### config.mk
export PLATFORM = ihp-sg13g2
export DESIGN_NAME = mem_access_ctrl
export DESIGN_NICKNAME = d
export VERILOG_FILES = /design/src/rtl/mem_access_ctrl.sv
export SDC_FILE = /design/constraint.sdc
export NUM_CORES = 1
export LEC_CHECK = 0
export BUFFER_PORTS_ARGS = -buffer_cell sg13g2_buf_2
export CAP_MARGIN = 20
export CORE_ASPECT_RATIO = 1.75
export CORE_MARGIN = 20
export CORE_UTILIZATION = 35
export CTS_CLUSTER_DIAMETER = 50
export DETAILED_ROUTE_END_ITERATION = 7
export GPL_TIMING_DRIVEN = 1
export HOLD_SLACK_MARGIN = 0.06
export PLACE_DENSITY = 0.67
export SYNTH_ARGS = -nofsm -noshare
export SYNTH_HDL_FRONTEND = slang
export SYNTH_SLANG_ARGS = --single-unit
### constraint.sdc
create_clock -name clk -period 1.2 [get_ports clk]
set_clock_uncertainty 0.05 [all_clocks]
set_input_delay 0.18 -clock clk [delete_from_list [all_inputs] [get_ports clk]]
set_output_delay 0.18 -clock clk [all_outputs]
set_load 0.01 [all_outputs]
### src/rtl/mem_access_ctrl.sv
// Data-memory access sequencer: lane steering, byte enables, load extension,
// misalignment detection and a wait-state handshake with timeout.
// Ports: clk/reset; req_* request from datapath; mem_* data-memory bus;
// busy (core stall), done (1-cycle pulse), rdata (load result), err.
module mem_access_ctrl #(
  parameter int TIMEOUT = 16,
  parameter int ADDR_W  = 32
) (
  input  logic              clk,
  input  logic              reset,
  input  logic              req_valid,
  input  logic              req_we,
  input  logic [1:0]        req_size,
  input  logic              req_unsigned,
  input  logic [ADDR_W-1:0] req_addr,
  input  logic [31:0]       req_wdata,
  output logic              mem_req,
  output logic              mem_we,
  output logic [ADDR_W-1:0] mem_addr,
  output logic [3:0]        mem_be,
  output logic [31:0]       mem_wdata,
  input  logic              mem_ack,
  input  logic [31:0]       mem_rdata,
  output logic              busy,
  output logic              done,
  output logic [31:0]       rdata,
  output logic              err
);

  localparam int CW = $clog2(TIMEOUT + 1);

  typedef enum logic [1:0] {
    IDLE   = 2'd0,
    ACCESS = 2'd1,
    DONE   = 2'd2
  } state_e;

  state_e              state_q, state_d;
  logic                we_q, we_d;
  logic [1:0]          size_q, size_d;
  logic                uns_q, uns_d;
  logic [ADDR_W-1:0]   addr_q, addr_d;
  logic [3:0]          be_q, be_d;
  logic [31:0]         wdata_q, wdata_d;
  logic [31:0]         rdata_q, rdata_d;
  logic                err_q, err_d;
  logic [CW-1:0]       cnt_q, cnt_d;

  // Request decode (IDLE side)
  logic        req_mis;
  logic [3:0]  req_be;
  logic [31:0] req_wrep;

  always_comb begin
    req_mis  = 1'b0;
    req_be   = 4'b0000;
    req_wrep = req_wdata;
    case (req_size)
      2'b00: begin
        req_be   = 4'b0001 << req_addr[1:0];
        req_wrep = {4{req_wdata[7:0]}};
      end
      2'b01: begin
        req_mis  = req_addr[0];
        req_be   = req_addr[1] ? 4'b1100 : 4'b0011;
        req_wrep = {2{req_wdata[15:0]}};
      end
      2'b10: begin
        req_mis  = |req_addr[1:0];
        req_be   = 4'b1111;
      end
      default: req_mis = 1'b1;
    endcase
  end

  // Load extraction from the captured address/size
  logic [7:0]  ld_b;
  logic [15:0] ld_h;
  logic [31:0] ld_data;

  always_comb begin
    ld_b    = mem_rdata[{addr_q[1:0], 3'b000} +: 8];
    ld_h    = addr_q[1] ? mem_rdata[31:16] : mem_rdata[15:0];
    ld_data = mem_rdata;
    case (size_q)
      2'b00:   ld_data = {{24{ld_b[7] & ~uns_q}}, ld_b};
      2'b01:   ld_data = {{16{ld_h[15] & ~uns_q}}, ld_h};
      default: ld_data = mem_rdata;
    endcase
  end

  always_comb begin
    state_d = state_q;
    we_d    = we_q;
    size_d  = size_q;
    uns_d   = uns_q;
    addr_d  = addr_q;
    be_d    = be_q;
    wdata_d = wdata_q;
    rdata_d = rdata_q;
    err_d   = err_q;
    cnt_d   = cnt_q;
    case (state_q)
      IDLE: begin
        if (req_valid) begin
          we_d    = req_we;
          size_d  = req_size;
          uns_d   = req_unsigned;
          addr_d  = req_addr;
          be_d    = req_be;
          wdata_d = req_wrep;
          err_d   = req_mis;
          cnt_d   = '0;
          state_d = req_mis ? DONE : ACCESS;
        end
      end
      ACCESS: begin
        if (mem_ack) begin
          err_d   = 1'b0;
          state_d = DONE;
          if (!we_q) rdata_d = ld_data;
        end else if (cnt_q == CW'(TIMEOUT - 1)) begin
          // last allowed wait cycle has elapsed without ack
          err_d   = 1'b1;
          state_d = DONE;
        end else begin
          cnt_d = cnt_q + 1'b1;
        end
      end
      DONE:    state_d = IDLE;
      default: state_d = IDLE;
    endcase
  end

  always_ff @(posedge clk) begin
    if (reset) begin
      state_q <= IDLE;
      we_q    <= 1'b0;
      size_q  <= 2'b00;
      uns_q   <= 1'b0;
      addr_q  <= '0;
      be_q    <= 4'b0000;
      wdata_q <= 32'h0;
      rdata_q <= 32'h0;
      err_q   <= 1'b0;
      cnt_q   <= '0;
    end else begin
      state_q <= state_d;
      we_q    <= we_d;
      size_q  <= size_d;
      uns_q   <= uns_d;
      addr_q  <= addr_d;
      be_q    <= be_d;
      wdata_q <= wdata_d;
      rdata_q <= rdata_d;
      err_q   <= err_d;
      cnt_q   <= cnt_d;
    end
  end

  assign mem_req   = (state_q == ACCESS);
  assign mem_we    = mem_req & we_q;
  assign mem_addr  = {addr_q[ADDR_W-1:2], 2'b00};
  assign mem_be    = be_q;
  assign mem_wdata = wdata_q;
  assign busy      = (state_q != IDLE);
  assign done      = (state_q == DONE);
  assign err       = done & err_q;
  assign rdata     = rdata_q;

endmodule

==> results of run 1 <==
==> sequential cells by signal (all words and copies together) (netlist names) <==
name / count
addr_q: 32
mem_wdata: 32
rdata: 32
cnt_q: 5
mem_be: 4
size_q: 2
state_q: 2
err_q: 1
uns_q: 1
we_q: 1
==> worst max-delay path, stage by stage (launching register included) <==
cell	delay [ns]
dfrbpq_2	0.19
nand2b_2	0.12
inv_4	0.06
buf_8	0.08
and2_1	0.08
buf_2	0.08
==> cells in the final DEF (no fill, tap or decap), drive strengths merged <==
cell type / count
nor2: 43
nand3: 2
nor3: 20
tiehi: 112
o21ai: 41
inv: 11
a221oi: 48
nand4: 1
a21o: 9
and2: 7
dlygate4sd3: 46
a21oi: 94
dfrbpq: 112
a22oi: 5
nand2: 112
tielo: 2
and3: 9
buf: 328
or2: 1
nand2b: 7
mux2: 43
nor2b: 14
==> cell families (layout without fill, tap and decap cells) <==
family | count (synthesis) | in the layout | synth area share [%]
flops | 112 | 112 | 49.90
simple gates | 216 | 216 | 15.76
buf+inv | 104 | 385 | 7.970
mux | 43 | 43 | 7.129
other cells | 2 | 114 | 0.1320
compound gates | 197 | 197 | 19.11
==> power breakdown <==
| part | switching, mW | internal [mW] | total [mW] |
|---|---|---|---|
| clock | 1.06 | 2.00 | 3.05 |
| sequential | 0.0832 | 5.34 | 5.42 |
| combinational | 0.676 | 0.614 | 1.29 |
| total | 1.81 | 7.95 | 9.76 |
==> through the flow <==
| step | instance area, um^2 | TNS (ns) |
|---|---|---|
| after floorplan | 11810 | 0 |
| after global placement | 13840 | 0 |
| after detailed placement | 13840 | 0 |
| after CTS | 15370 | 0 |
| after global routing | 15420 | -0.007430 |
| final | 15420 | 0 |
==> timing repair <==
| action | 4_1_cts | 5_1_grt |
|---|---|---|
| hold buffers | 46 | 0 |
| gates resized for setup | 0 | 11 |
| setup endpoints to repair | 2 | 26 |
| setup buffers | 2 | 3 |
| endpoints found under the hold margin | 46 | 0 |
==> layout make-up <==
type | instances | area, um^2
fillers | 1795 | 15350
flip-flops and latches | 112 | 5489
repair buffers | 357 | 3667
clock buffers | 17 | 749.3
inverters | 11 | 65.32
multi-input cells | 456 | 4625
tie cells | 114 | 827.4
==> final timing paths <==
path	endpoint	from	slack, ns	cells after the start
min reg2reg	err_q	err_q	0.24	2
max	mem_we	state_q[1]	0.06	5
max reg2reg	rdata[27]	addr_q[1]	0.07	4
min	rdata[17]	mem_rdata[17]	0.08	3
==> layer usage <==
| metal | vias to the layer above | wire length (um) | global-route usage [%] |
|---|---|---|---|
| Metal1 | 3091 | - | - |
| Metal2 | 2720 | 16220 | 22.29 |
| Metal3 | 140 | 12000 | 11.70 |
| Metal4 | 0 | 877 | 0.1033 |
| Metal5 | - | 0 | 0 |
==> flow_summary.json, run 1 <==
{
  "status": "complete, but fails checks",
  "violations": "max-fanout violations",
  "crit_type": "flop to output port",
  "cts_tree": "built",
  "synth_cell_types": 30,
  "drt_iter0_markers": 344,
  "rsz0062_at_grt": "true",
  "taps": 0,
  "grt_use_total_pct": 8.217,
  "ys_ff_latch": 112,
  "worst-path-max-fanout": 7,
  "holdWs_ns": 0.08314,
  "pre_cts_slack_ns": 0.01335,
  "yosysTopAreaCell": "dfrbpq_1",
  "fin_nets": 1173,
  "synth_seq_area_share_pct": 49.90,
  "total_power_mw": 9.762,
  "synth_top_area_share_pct": 49.90,
  "powerDensity_nw_per_um2": 633.0,
  "gp_congestion": 0.5692,
  "tightest_slew_ns": 0.2312,
  "diodes": 0,
  "synth_commonest_cells": "112 x dfrbpq_1, 110 x nand2_1, 92 x a21oi_1",
  "ys.warnings.count": 1,
  "clkTransAtPathRegs_ns": 0.03,
  "start_util_pct": 35.74,
  "fp.dieW_um": 174.0,
  "final_max_slew_viol_count": 0,
  "p_leak_nw": 1059,
  "avgSynthCellArea_um2": 16.31,
  "core_um2": 30770,
  "dp_hpwl_um": 23410,
  "drc": 0,
  "end_kind": "output port",
  "finalSetupViolCount": 0,
  "crit_required_ns": 0.97,
  "critPathArrivalTime_ns": 0.91,
  "dieArea_um2": 47750,
  "fin_crit_ns": 1.145,
  "clk_latency_ns": 0.30,
  "grt_max_degree": 17,
  "drive_gt1_share_pct": 26.52,
  "htree_levels": 4,
  "drv_fanout": 1,
  "wl_per_cell_um": 27.27,
  "die_height_um": 274.5,
  "finalCritPeriodShare_pct": 95.41,
  "cts_root_buffer": "buf_8",
  "synthTopCellsByArea": "dfrbpq_1 50%, a21oi_1 7.6%, nand2_1 7.3%",
  "min_path_type": "input port to flop",
  "max_slew_margin_pct": 90.78,
  "synthFlopType": "dfrbpq_1",
  "pin_count": 209,
  "synthesis.area_um2": 11000,
  "viasPerCell": 5.577,
  "max_freq_mhz": 873.4,
  "dp.cells": 999,
  "grt_overflow": 0,
  "grt_pass1_wl_um": 43730,
  "clkSinkCount": 112,
  "hold_viol": 0,
  "grt_antenna_before_repair": 0,
  "synth_cells": 674,
  "post-synth-top-count-cell": "dfrbpq_1",
  "cts_made_buffers": 17,
  "placementRows": 61,
  "area_growth_pct": 40.26,
  "first_global_vias": 6068,
  "worstSetupStartpointType": "flop",
  "final_util_pct": 50.12,
  "clockBufferDepth": 2,
  "cap_violations": 0,
  "ant_nets": 0,
  "drt-total-wl_um": 29100,
  "peakVddDrop_uv": 7349,
  "numPortBuffers": 206,
  "final_cells": 1067,
  "setup_slack_ns": 0.05504,
  "firstDrtPassIters": 4,
  "num_vias": 5951
}
No activity file was read; power rests on OpenSTA's default activity.
==> run 2: changes to the inputs <==
- CELL_PAD_IN_SITES_DETAIL_PLACEMENT: unset -> 1
- CELL_PAD_IN_SITES_GLOBAL_PLACEMENT: unset -> 1
- PLACE_DENSITY: 0.67 -> 0.81
==> flow_summary.json, run 2 (synthesized netlist as in run 1, its figures left out) <==
{
  "start_util_pct": 35.74,
  "final_cells": 1080,
  "end_kind": "flop",
  "clk_latency_ns": 0.30,
  "peakVddDrop_uv": 10560,
  "mostFrequentLayoutCell": "buf_2",
  "diodes": 0,
  "grt_pass1_wl_um": 50460,
  "fin_crit_ns": 1.153,
  "viasPerCell": 5.834,
  "pin_count": 209,
  "r2r-end": "rdata[23]",
  "rsz0062_at_grt": "true",
  "gp_congestion": 0.5720,
  "wl_per_cell_um": 31.80,
  "htree_levels": 4,
  "dp_hpwl_um": 25980,
  "hold_viol": 0,
  "powerDensity_nw_per_um2": 635.7,
  "fin_nets": 1186,
  "num_vias": 6301,
  "total_power_mw": 9.881,
  "numPortBuffers": 206,
  "grt_overflow": 0,
  "status": "complete, but fails checks",
  "holdWs_ns": 0.08835,
  "ant_nets": 0,
  "area_growth_pct": 41.37,
  "cts_tree": "built",
  "crit_type": "input port to flop",
  "finalSetupViolCount": 0,
  "crit_required_ns": 1.33,
  "taps": 0,
  "drc": 0,
  "max_slew_margin_pct": 90.85,
  "grt_antenna_before_repair": 0,
  "drive_gt1_share_pct": 26.20,
  "placementRows": 61,
  "holdPathStages": 3,
  "cap_violations": 0,
  "drt_iter0_markers": 422,
  "final_max_slew_viol_count": 0,
  "critPathArrivalTime_ns": 1.29,
  "cts_made_buffers": 17,
  "r2r_setup_slack_ns": 0.05,
  "grt_use_total_pct": 9.610,
  "worstSetupStartpointType": "input port",
  "violations": "max-fanout violations",
  "clkSinkCount": 112,
  "dieArea_um2": 47750,
  "firstDrtPassIters": 5,
  "final_util_pct": 50.52,
  "dp.cells": 1002,
  "drt-total-wl_um": 34350,
  "clkTransAtPathRegs_ns": 0.03,
  "grt_max_degree": 17,
  "p_leak_nw": 951.9,
  "fp.dieW_um": 174.0,
  "max_freq_mhz": 867.1,
  "die_height_um": 274.5,
  "hold_start": "mem_rdata[0]",
  "core_um2": 30770,
  "clockBufferDepth": 2,
  "mostFrequentLayoutCells": "233 x buf_2, 112 x tiehi, 110 x dfrbpq_1",
  "tightest_slew_ns": 0.2295,
  "cts_root_buffer": "buf_8",
  "first_global_vias": 6510,
  "r2r-start": "size_q[0]",
  "holdPathEnd": "rdata[0]",
  "finalCritPeriodShare_pct": 96.10,
  "drv_fanout": 1,
  "ff2ff_path_depth": 4,
  "min_path_type": "input port to flop",
  "worst-path-max-fanout": 8
}
-- run 2: cell types whose count changed in the layout (fill, tap and decap cells not counted), sizes merged --
| cell | before | now |
|---|---|---|
| buf | 328 | 336 |
| dlygate4sd3 | 46 | 51 |
-- run 2: cell type report --
type | instances | area (um^2)
clock buffers | 17 | 749.3
fillers | 2133 | 15220
inverters | 11 | 65.32
multi-input cells | 456 | 4634
flip-flops and latches | 112 | 5490
tie cells | 114 | 827.4
repair buffers | 370 | 3778
-- run 2: worst max path at each step --
stage | slack [ns] | depth (start not counted) | endpoint | start
after floorplan | 0.18 | 6 | rdata[29] | addr_q[1]
after global placement | 0.03 | 6 | rdata[19] | mem_ack
after detailed placement | -0.01 | 6 | rdata[31] | mem_ack
after CTS | 0.004 | 4 | rdata[12] | addr_q[1]
after global routing | -0.009 | 5 | rdata[3] | addr_q[1]
final | 0.05 | 7 | mem_wdata[9] | req_size[0]
-- run 2: per-stage QoR --
step	TNS, ns	setup slack [ns]	instance area [um^2]
2_1_floorplan	0	0.1777	11810
3_3_place_gp	0	0.03114	13820
3_5_place_dp	-0.01369	-0.01369	13820
4_1_cts	0	0.003651	15410
5_1_grt	-0.01461	-0.008743	15540
6_report	0	0.04676	15540
-- run 2: report_power, final --
| part | internal, mW | switching, mW |
|---|---|---|
| clock | 2.00 | 1.10 |
| combinational | 0.624 | 0.741 |
| sequential | 5.34 | 0.0865 |
-- run 2: metal layers --
layer / wire length (um) / global-route usage [%]
Metal5: 17 / 0
Metal2: 19640 / 27.20
Metal3: 13180 / 12.78
Metal4: 1505 / 0.1691
-- run 2: repair_timing --
action / in CTS / in global routing
hold endpoints to repair: 50 / 1
gates resized for setup: 2 / 16
pin swaps: 0 / 2
setup buffers: 1 / 9
hold buffers: 50 / 1
setup endpoints to repair: 1 / 41
-- run 2: critical path, cell delays in order --
cell and delay [ns]:
dlygate4sd3_1 0.36, buf_2 0.12, nor2_1 0.10, buf_2 0.18, mux2_1 0.20, nor2_1 0.10
nor3_1 0.05
